--- src/rtl/fir_audio_sequencer.sv ---
// fir_audio_sequencer: pops a stereo pair from the codec, steps both FIR
// instances once, waits LAT cycles for the filtered result and pushes it back.
// Optional raw passthrough path is compiled in with `define FIR_SEQ_BYPASS_EN.
module fir_audio_sequencer #(
    parameter int unsigned W       = 24,
    parameter int unsigned LAT     = 1,
    parameter int unsigned TIMEOUT = 1024
) (
    input  logic         clk,
    input  logic         reset,
    input  logic         read_ready,
    input  logic [W-1:0] readdata_left,
    input  logic [W-1:0] readdata_right,
    output logic         read,
    input  logic         write_ready,
    output logic         write,
    output logic [W-1:0] writedata_left,
    output logic [W-1:0] writedata_right,
    output logic         fir_valid,
    output logic [W-1:0] fir_in_left,
    output logic [W-1:0] fir_in_right,
    input  logic [W-1:0] fir_out_left,
    input  logic [W-1:0] fir_out_right,
    input  logic         bypass,
    output logic [15:0]  sample_count,
    output logic         overrun
);

    localparam int unsigned WCW = $clog2(LAT + 1);
    localparam int unsigned TCW = $clog2(TIMEOUT + 1);

    typedef enum logic [1:0] {IDLE, FILTER, WAIT, WRITE} state_t;

    state_t         state, state_next;
    logic [WCW-1:0] wcnt, wcnt_next;
    logic [TCW-1:0] tcnt, tcnt_next;
    logic           cap_in, cap_out, cap_raw, drop;
    logic           use_bypass;

`ifdef FIR_SEQ_BYPASS_EN
    assign use_bypass = bypass;
`else
    logic unused_bypass;
    assign unused_bypass = bypass;
    assign use_bypass    = 1'b0;
`endif

    // Pop strobe follows the codec handshake in the same cycle; held low in reset
    assign read = (state == IDLE) && read_ready && reset;

    // Next-state, counter and load-enable decode
    always_comb begin
        state_next = state;
        wcnt_next  = wcnt;
        tcnt_next  = '0;
        cap_in     = 1'b0;
        cap_out    = 1'b0;
        cap_raw    = 1'b0;
        drop       = 1'b0;
        write      = 1'b0;
        case (state)
            IDLE: begin
                if (read) begin
                    if (use_bypass) begin
                        cap_raw    = 1'b1;
                        state_next = WRITE;
                    end else begin
                        cap_in     = 1'b1;
                        state_next = FILTER;
                    end
                end
            end
            FILTER: begin
                wcnt_next  = WCW'(LAT);
                state_next = WAIT;
            end
            WAIT: begin
                if (wcnt == WCW'(1)) begin
                    cap_out    = 1'b1;
                    wcnt_next  = '0;
                    state_next = WRITE;
                end else begin
                    wcnt_next = wcnt - WCW'(1);
                end
            end
            WRITE: begin
                if (write_ready) begin
                    write      = 1'b1;
                    state_next = IDLE;
                end else if (tcnt == TCW'(TIMEOUT - 1)) begin
                    drop       = 1'b1;
                    state_next = IDLE;
                end else begin
                    tcnt_next = tcnt + TCW'(1);
                end
            end
            default: state_next = IDLE;
        endcase
    end

    // State, counters and registered datapath outputs
    always_ff @(posedge clk or negedge reset) begin
        if (!reset) begin
            state           <= IDLE;
            wcnt            <= '0;
            tcnt            <= '0;
            fir_valid       <= 1'b0;
            fir_in_left     <= '0;
            fir_in_right    <= '0;
            writedata_left  <= '0;
            writedata_right <= '0;
            sample_count    <= '0;
            overrun         <= 1'b0;
        end else begin
            state     <= state_next;
            wcnt      <= wcnt_next;
            tcnt      <= tcnt_next;
            fir_valid <= (state_next == FILTER);
            if (cap_in) begin
                fir_in_left  <= readdata_left;
                fir_in_right <= readdata_right;
            end
            if (cap_out) begin
                writedata_left  <= fir_out_left;
                writedata_right <= fir_out_right;
            end else if (cap_raw) begin
                writedata_left  <= readdata_left;
                writedata_right <= readdata_right;
            end
            if (write) begin
                sample_count <= sample_count + 16'd1;
            end
            if (drop) begin
                overrun <= 1'b1;
            end
        end
    end

endmodule

--- config.mk ---
export PLATFORM = ihp-sg13g2
export DESIGN_NAME = fir_audio_sequencer
export DESIGN_NICKNAME = d
export VERILOG_FILES = /design/src/rtl/fir_audio_sequencer.sv
export SDC_FILE = /design/constraint.sdc
export NUM_CORES = 1
export LEC_CHECK = 0
export BUFFER_PORTS_ARGS = -buffer_cell sg13g2_buf_2
export CORE_MARGIN = 20
export CORE_UTILIZATION = 49
export CTS_BUF_LIST = sg13g2_buf_4 sg13g2_buf_8 sg13g2_buf_16
export DETAILED_ROUTE_END_ITERATION = 10
export GPL_ROUTABILITY_DRIVEN = 0
export PLACE_DENSITY = 0.82
export REMOVE_ABC_BUFFERS = 1
export SLEW_MARGIN = 20
export SYNTH_ARGS = -nofsm -noshare
export SYNTH_HDL_FRONTEND = slang
export SYNTH_SLANG_ARGS = --single-unit
export TNS_END_PERCENT = 100
--- constraint.sdc ---
create_clock -name clk -period 1.2 [get_ports clk]
set_clock_uncertainty 0.05 [all_clocks]
set_input_delay 0.18 -clock clk [delete_from_list [all_inputs] [get_ports clk]]
set_output_delay 0.18 -clock clk [all_outputs]
set_load 0.005 [all_outputs]
==> results.py, run 1 <==
metrics = {
    "synthesis": {
        "ys_top_cells_by_area": "dfrbpq_1, mux2_1, xnor2_1",
        "synthTopCellsByCount": "dfrbpq_1, mux2_1, xnor2_1, nor2_1, xor2_1",
        "synth_top_area_frac": 0.693,
        "yosysMostFrequentCell": "dfrbpq_1",
        "synth_cell_type_count": 23,
        "synthCells": 324,
        "synth-seq-cells": 128,
        "synth_area_um2": 9050,
        "synth.largest_area_cell": "dfrbpq_1",
        "ys_seq_area_frac": 0.693,
        "synthFlopType": "dfrbpq_1",
        "syn_area_per_cell_um2": 27.9,
        "yosysWarningCount": 1,
    },
    "job": {
        "cap_violations": 0,
    },
    "setup_path": {
        "cp_num_buf_inv": 6,
        "critPathCaptureType": "register",
        "slowest_delay_ps": 230,
        "cp_common_cell": "buf_1",
        "arrival_ps": 1780,
        "critPathKind": "register to register",
        "cp.required_ps": 1580,
        "cp_max_fo": 7,
        "path_cells": "buf_2 > nand3_1 > buf_1 > buf_1 > buf_1 > buf_2 > nor3_2 > buf_1 > nand2_1 > xnor2_1",
        "startpoint_type": "register",
        "cpMaxStageDelayCell": "nor3_2",
        "path_delay_family": "buffers and inverters",
    },
    "route": {
        "firstDrtPassIters": 4,
        "drt-initial-drc-count": 262,
        "routed_wl_um": 25900,
        "ant_nets": 0,
        "wl_metal3_um": 10500,
        "wl_metal4_um": 852,
        "wl_per_cell_um": 34.8,
        "metal2Wirelength_um": 14500,
        "drc": 0,
        "vias": 4262,
        "vias_per_cell": 5.74,
    },
    "timing": {
        "final_max_slew_viol_count": 0,
        "min_period_ps": 1410,
        "fin_hold_ws_ps": 29.1,
        "max_freq_ghz": 0.711,
        "setup_violations": 21,
        "hold_viol_final": 0,
        "slew_headroom": 0.869,
        "fin_ws_ps": -206,
        "worst_pin_slew_ps": 328,
        "rsz0062_at_grt": "true",
        "timing.final.crit_share": 1.17,
        "drv_fanout": 1,
    },
    "clock_network": {
        "worst_skew_pair.late_latency_ps": 550,
        "root_buffer": "buf_4",
        "ctsLongestPathBuffers": 3,
        "cts_tree": "done",
        "cts.clk_slew.worst_paths_ps": 40,
        "cts_max_level": 5,
        "cts_made_buffers": 49,
        "cts.sinks": 128,
    },
    "finish": {
        "multi_input_area_um2": 2670,
        "finalNonFillerCells": 743,
        "diodes": 0,
        "n_fill_cell": 549,
        "fin_nets": 846,
        "seqCellArea_um2": 6280,
        "area_growth_pct": 59.9,
        "drive_gt1_frac": 0.408,
    },
    "global_route": {
        "grt_max_degree": 17,
        "globalRouteTotalUtil": 0.108,
        "overflow": 0,
        "antenna_found_initial": 0,
        "grt_pass1_vias": 4530,
        "grt_pass1_wl_um": 36500,
    },
    "run_status": {
        "status": "finished, violations left",
        "failed_checks": "fanout limit, setup timing",
    },
    "power": {
        "vdd_drop_max_v": 0.0177,
        "finalPower_mw": 17.7,
        "powerDensity_nw_per_um2": 1220,
        "p_leak_nw": 385,
    },
    "floorplanning": {
        "nWellTaps": 0,
        "die_w_um": 176,
        "rows": 35,
        "die_area_um2": 31000,
        "core_um2": 17900,
        "io_pins": 217,
        "start_util": 0.506,
        "die_h_um": 176,
    },
    "placed_design": {
        "dp_hpwl_um": 15500,
        "port-buffer-count": 215,
        "dpl_worst_slack_ps": -26.8,
        "dp_cells": 570,
    },
    "worst_hold_path": {
        "worst_hold_path_type": "input pin to async pin",
    },
}
## timing repair
action                     CTS  global route
setup endpoints to repair   10            93
hold buffers                99             0
pin swaps                   12             4
hold endpoints to repair   113             0
setup buffers               15            10
resized for setup           23            14
## worst paths after layout
check | start | to | slack [ps] | cells after the start
max | state[1] | sample_count[12] | -210 | 10
min | reset | tcnt[5] | 30 | 2
max reg2reg | state[1] | sample_count[12] | -210 | 10
min reg2reg | sample_count[3] | sample_count[3] | 250 | 1
max in group asynchronous | reset | writedata_left[0] | 250 | 5
min in group clk | read_ready | state[0] | 50 | 4
## registers in the layout, indices dropped and copies added (netlist names), 2 cells and up
signal / cells
writedata_left: 24
tcnt: 11
fir_in_right: 24
writedata_right: 24
fir_in_left: 24
state: 2
sample_count: 16
## per-stage QoR
stage / util / setup TNS (ps) / cell area, um^2
CTS: 0.801 / -1440 / 14300
floorplan: - / -71160 / 8940
finish: 0.808 / -1940 / 14500
global placement: 0.629 / 0 / 11300
detailed placement: 0.630 / -174 / 11300
global route: 0.808 / -3720 / 14500
## logic make-up (layout without fill, tap and decap cells)
logic type             Yosys count  in the layout  synth area share
multiplexers                    96             96             0.192
buffers and inverters           16            435            0.0140
AND/OR/NAND/NOR                 56             56            0.0579
XOR/XNOR                        25             25            0.0401
flip-flops                     128            128             0.693
AO/OA/AOI/OAI                    3              3           0.00301
## area by class of cell
type                    instances  share of cell area
inverters                       2            0.000877
multi-input cells             180               0.184
repair buffers                384               0.298
flip-flops and latches        128               0.434
clock buffers                  49              0.0832
## layer usage
metal | vias to the layer above | share of wire | global-route usage
Metal2 | 2063 | 0.56 | 0.291
Metal5 | - | 0 | 0
Metal4 | 0 | 0.033 | 0.00235
Metal1 | 2082 | - | -
Metal3 | 117 | 0.41 | 0.155
## power breakdown
part	switching (mW)	internal (mW)
Clock	1.41	3.01
Combinational	1.64	2.73
Sequential	0.705	8.19
Total	3.76	13.9
## cells in the final DEF, fill, tap and decap left out
master,instances
buf_4,39
and3_1,3
nand3b_1,2
mux2_1,96
buf_2,229
and2_1,1
nor2b_2,1
buf_16,17
dfrbpq_2,4
nor2_1,11
nor3_2,1
inv_1,1
o21ai_1,2
inv_2,1
and4_1,2
buf_8,8
dlygate4sd3_1,99
xor2_1,11
dfrbpq_1,124
buf_1,41
nand2b_1,1
nor2_2,1
nor3_1,3
nand4_1,4
nor4_2,1
or2_1,1
nor2b_1,3
xnor2_1,14
nand3_1,10
nand2b_2,1
nand2_1,10
a21oi_1,1
No activity file was read; power rests on OpenSTA's default activity.
==> inputs of run 2 (changes only) <==
- CORE_MARGIN: 20 -> not set
==> run 2 against run 1 <==
Compared with the run above:
- the flow still finishes with violations (fanout limit, setup timing)
- largest cell class unchanged
- cell area rose by 0.95%
- clock power barely moved
- highest routed layer unchanged
- largest power group unchanged
- total power rose by 0.97%
- first-iteration DRC count fell by 17%
==> results.py, run 2 (synthesized netlist as in run 1, its figures left out) <==
metrics = {
    "run_status": {
        "status": "finished, violations left",
        "failed_checks": "fanout limit, setup timing",
    },
    "clock_network": {
        "cts_made_buffers": 49,
        "cts_max_level": 5,
        "worst_skew_pair.late_latency_ps": 540,
        "ctsLongestPathBuffers": 3,
        "cts_tree": "done",
        "cts.sinks": 128,
        "root_buffer": "buf_4",
        "cts.clk_slew.worst_paths_ps": 40,
    },
    "power": {
        "pwr-share-clk": 0.248,
        "vdd_drop_max_v": 0.0160,
        "cellInternalPower_mw": 14.1,
        "power.share.combinational": 0.254,
        "seq_power_share": 0.499,
        "p_switching_mw": 3.73,
        "p_leak_nw": 386,
        "finalPower_mw": 17.9,
        "sw_frac_of_total": 0.209,
        "powerDensity_nw_per_um2": 1220,
    },
    "route": {
        "routed_wl_um": 25500,
        "drc": 0,
        "vias": 4294,
        "wl_per_cell_um": 34.1,
        "firstDrtPassIters": 4,
        "drt-initial-drc-count": 218,
        "vias_per_cell": 5.73,
        "ant_nets": 0,
    },
    "setup_path": {
        "r2r_cells": 10,
        "startpoint_type": "register",
        "cp_max_fo": 2,
        "arrival_ps": 1190,
        "r2r_slack_ps": -100,
        "critPathKind": "register to primary output",
        "cp.required_ps": 970,
        "r2r_start": "state[0]",
        "timing.rr.end": "writedata_left[17]",
        "critPathCaptureType": "primary output",
    },
    "global_route": {
        "grt_use_metal3": 0.158,
        "overflow": 0,
        "globalRouteTotalUtil": 0.114,
        "top_usage_layer": "Metal2",
        "grt_pass1_wl_um": 36000,
        "grtUsagemetal2": 0.305,
        "grt_pass1_vias": 4550,
        "grtUsagemetal4": 0.0131,
        "grt_max_degree": 17,
        "antenna_found_initial": 0,
    },
    "timing": {
        "final_max_slew_viol_count": 0,
        "timing.final.crit_share": 1.18,
        "min_period_ps": 1420,
        "setup_violations": 72,
        "hold_viol_final": 0,
        "worst_pin_slew_ps": 328,
        "fin_ws_ps": -216,
        "drv_fanout": 1,
        "slew_headroom": 0.869,
        "max_freq_ghz": 0.706,
        "rsz0062_at_grt": "true",
    },
    "floorplanning": {
        "io_pins": 217,
        "start_util": 0.506,
        "core_um2": 17900,
        "rows": 35,
        "die_w_um": 171,
        "die_area_um2": 29200,
        "nWellTaps": 0,
        "die_h_um": 171,
    },
    "worst_hold_path": {
        "hold_path.startpoint": "read_ready",
        "hold_end": "fir_in_right[22]",
        "worst_hold_path_type": "input pin to register",
        "whs_path_depth": 5,
    },
    "finish": {
        "diodes": 0,
        "layout_commonest_cell": "buf_2",
        "post-route-util": 0.816,
        "area_growth_pct": 61.4,
        "fin_nets": 853,
        "drive_gt1_frac": 0.400,
        "final_cell_mix": "buf_2, dfrbpq_1, dlygate4sd3_1",
    },
    "placed_design": {
        "dpl_worst_slack_ps": 47.4,
        "dp_hpwl_um": 15500,
        "port-buffer-count": 215,
    },
    "job": {
        "cap_violations": 0,
    },
}
run 2: changes by cell type in the layout (fill, tap and decap cells not counted), sizes merged:
cell | before | now
buf | 334 | 342
dlygate4sd3 | 99 | 98
run 2: per-stage QoR:
stage	TNS [ps]	hold WS (ps)	std cells	instance area, um^2
2_1_floorplan	-71160	218	310	8940
3_3_place_gp	0	221	572	11300
3_5_place_dp	0	234	572	11300
4_1_cts	-2020	55.3	738	14400
5_1_grt	-10330	37.7	750	14600
6_report	-4600	52.7	750	14600
run 2: how the worst max path moves through the flow:
stage | startpoint | to | slack (ps) | cells past startpoint
floorplan | state[0] | writedata_left[0] | -1060 | 2
global placement | state[0] | fir_in_left[11] | 80 | 5
detailed placement | write_ready | sample_count[15] | 50 | 5
CTS | state[1] | read | -210 | 5
global route | state[1] | write | -290 | 5
finish | state[1] | read | -220 | 5
run 2: per-layer routing:
layer,wire (um),vias up,part of all wire
Metal1,-,2086,-
Metal2,14400,2071,0.56
Metal5,0,-,0
Metal4,1220,0,0.048
Metal3,9940,137,0.39
run 2: cell type report:
class / instances / area, um^2
inverter: 2 / 12.7
timing repair buffer: 391 / 4460
clock buffer: 49 / 1200
fill: 515 / 3290
multi-input combinational: 180 / 2660
sequential: 128 / 6270
run 2: repair_timing:
action,4_1_cts,5_1_grt
hold buffers,98,0
pin swaps,3,9
cloned,0,0
endpoints found under the hold margin,114,0
endpoints found under the setup margin,2,86
setup buffers,19,14
gates resized for setup,22,19
run 2: power groups by stage:
stage | Sequential, mW | Combinational [mW] | Clock [mW]
floorplan | 8.75 | 1.68 | 0
global placement | 8.82 | 3.53 | 0
detailed placement | 8.87 | 3.63 | 0
CTS | 8.84 | 4.12 | 4.39
global route | 9.04 | 4.79 | 4.67
finish | 8.91 | 4.53 | 4.42
run 2: critical path, stage by stage, from the launching register on:
cell,delay (ps)
dfrbpq_2,200
nor2_2,60
and3_2,170
buf_8,90
buf_16,60
buf_8,60
==> inputs of run 3 (changes only) <==
- BUFFER_PORTS_ARGS: -buffer_cell sg13g2_buf_2 -> not set
- CAP_MARGIN: not set -> 40
- CORE_UTILIZATION: 49 -> 50
- DONT_BUFFER_PORTS: not set -> 1
- PLACE_DENSITY: 0.82 -> 0.69
- REMOVE_ABC_BUFFERS: 1 -> not set
==> run 3 against run 2 <==
Compared with the run above:
- the run ends with hold timing, fanout limit, setup timing unresolved
- combinational power fell by 46%
- hold slack got worse by 370 ps
- first-iteration DRC count fell by 19%
- flip-flop and latch count did not move
- critical endpoint unchanged
- highest routed layer unchanged
==> results.py, run 3 (synthesized netlist as in run 1, its figures left out) <==
metrics = {
    "run_status": {
        "status": "finished, violations left",
        "failed_checks": "hold timing, fanout limit, setup timing",
    },
    "global_route": {
        "antenna_found_initial": 0,
        "overflow": 0,
        "grt_pass1_vias": 3419,
        "grt_pass1_wl_um": 28600,
        "grt_max_degree": 130,
        "globalRouteTotalUtil": 0.0918,
    },
    "finish": {
        "layout_commonest_cell": "dfrbpq_1",
        "diodes": 0,
        "post-route-util": 0.690,
        "finalNonFillerCells": 499,
        "drive_gt1_frac": 0.152,
        "area_growth_pct": 35.1,
        "design_area_um2": 12200,
        "final_cell_mix": "dfrbpq_1, dlygate4sd3_1, mux2_1",
        "fin_nets": 602,
    },
    "clock_network": {
        "cts_tree": "done",
        "ctsLongestPathBuffers": 3,
        "cts.sinks": 128,
        "cts.clk_slew.worst_paths_ps": 40,
        "root_buffer": "buf_4",
        "cts_made_buffers": 49,
        "worst_skew_pair.late_latency_ps": 550,
        "cts_max_level": 5,
    },
    "power": {
        "finalPower_mw": 15.9,
        "sw_frac_of_total": 0.194,
        "p_leak_nw": 482,
        "power.share.combinational": 0.154,
        "pwr-share-clk": 0.274,
        "p_switching_mw": 3.09,
        "seq_power_share": 0.573,
        "vdd_drop_max_v": 0.0107,
        "cellInternalPower_mw": 12.9,
        "powerDensity_nw_per_um2": 1300,
    },
    "route": {
        "vias_per_cell": 6.29,
        "firstDrtPassIters": 4,
        "routed_wl_um": 19800,
        "drc": 0,
        "drt-initial-drc-count": 177,
        "wl_per_cell_um": 39.7,
        "ant_nets": 0,
        "vias": 3141,
    },
    "floorplanning": {
        "die_h_um": 170,
        "start_util": 0.511,
        "core_um2": 17700,
        "rows": 35,
        "nWellTaps": 0,
        "io_pins": 217,
        "die_area_um2": 28800,
        "die_w_um": 170,
    },
    "worst_hold_path": {
        "worst_hold_path_type": "input pin to async pin",
    },
    "setup_path": {
        "slowest_delay_ps": 190,
        "cp_max_fo": 7,
        "path_delay_family": "simple AND/OR/NAND/NOR gates",
        "arrival_ps": 1070,
        "critPathKind": "register to primary output",
        "r2r_slack_ps": -60,
        "startpoint_type": "register",
        "critPathCaptureType": "primary output",
        "cp.required_ps": 970,
        "path_cells": "nor2_2 > and3_2 > buf_8",
        "cpMaxStageDelayCell": "dfrbpq_2",
        "cp_num_buf_inv": 1,
    },
    "timing": {
        "hold_viol_final": 135,
        "min_period_ps": 1300,
        "drv_fanout": 1,
        "slew_headroom": 0.869,
        "max_freq_ghz": 0.766,
        "fin_ws_ps": -105,
        "fin_setup_tns_ps": -287,
        "final_max_slew_viol_count": 0,
        "worst_pin_slew_ps": 328,
        "setup_violations": 4,
        "fin_hold_ws_ps": -313,
        "rsz0062_at_grt": "true",
        "timing.final.crit_share": 1.09,
    },
    "placed_design": {
        "placedInstanceArea_um2": 9250,
        "dpl_worst_slack_ps": 24.4,
        "dp_hpwl_um": 12100,
        "dp_cells": 341,
        "port-buffer-count": 0,
    },
    "job": {
        "cap_violations": 0,
    },
    "synthesis": {
        "synthesis.nets": 425,
    },
}
-- run 3: cell count changes in the layout (fill, tap and decap cells not counted), sizes merged --
cell and change:
buf -252, dlygate4sd3 +1
-- run 3: worst reg2reg max path, delay by kind of cell, from the launching register on --
| kind | cells | stage delay, ps |
|---|---|---|
| buffers and inverters | 2 | 490 |
| AND/OR/NAND/NOR | 2 | 240 |
| multiplexers | 1 | 170 |
| flip-flops | 1 | 190 |
-- run 3: routing by layer --
layer / share of wire / routed length, um / up-vias / global-route usage
Metal3: 0.40 / 8010 / 39 / 0.133
Metal1: - / - / 1581 / -
Metal4: 0.020 / 403 / 0 / 0.00317
Metal5: 0 / 0 / - / 0
Metal2: 0.58 / 11400 / 1521 / 0.244
-- run 3: final cells by class --
class | instances | area, um^2
repair buffers | 140 | 2070
fillers | 649 | 5490
multi-input cells | 180 | 2670
flip-flops and latches | 128 | 6270
inverters | 2 | 16.3
clock buffers | 49 | 1200
-- run 3: power groups by stage --
stage	combinational (mW)	sequential (mW)	clock, mW
3_5_place_dp	2.11	9.16	0
2_1_floorplan	1.67	8.77	0
3_3_place_gp	2.04	9.18	0
4_1_cts	2.35	9.14	4.38
5_1_grt	2.64	9.31	4.62
6_report	2.45	9.14	4.36
-- run 3: final timing paths --
path | from | endpoint | cells after the start
min in group clk | reset | fir_in_left[22] | 3
setup / recovery | state[1] | read | 3
setup reg to reg | state[1] | fir_in_left[15] | 5
hold / removal | reset | writedata_right[11] | 0
hold reg to reg | sample_count[12] | sample_count[12] | 1
max in group asynchronous | reset | fir_in_right[13] | 0
-- run 3: timing repair --
action | in CTS | in global routing
hold endpoints to repair | 241 | 130
gates resized for setup | 10 | 11
hold buffers | 98 | 1
setup buffers | 5 | 5
setup endpoints to repair | 2 | 55
pin swaps | 5 | 5
gates cloned | 0 | 0
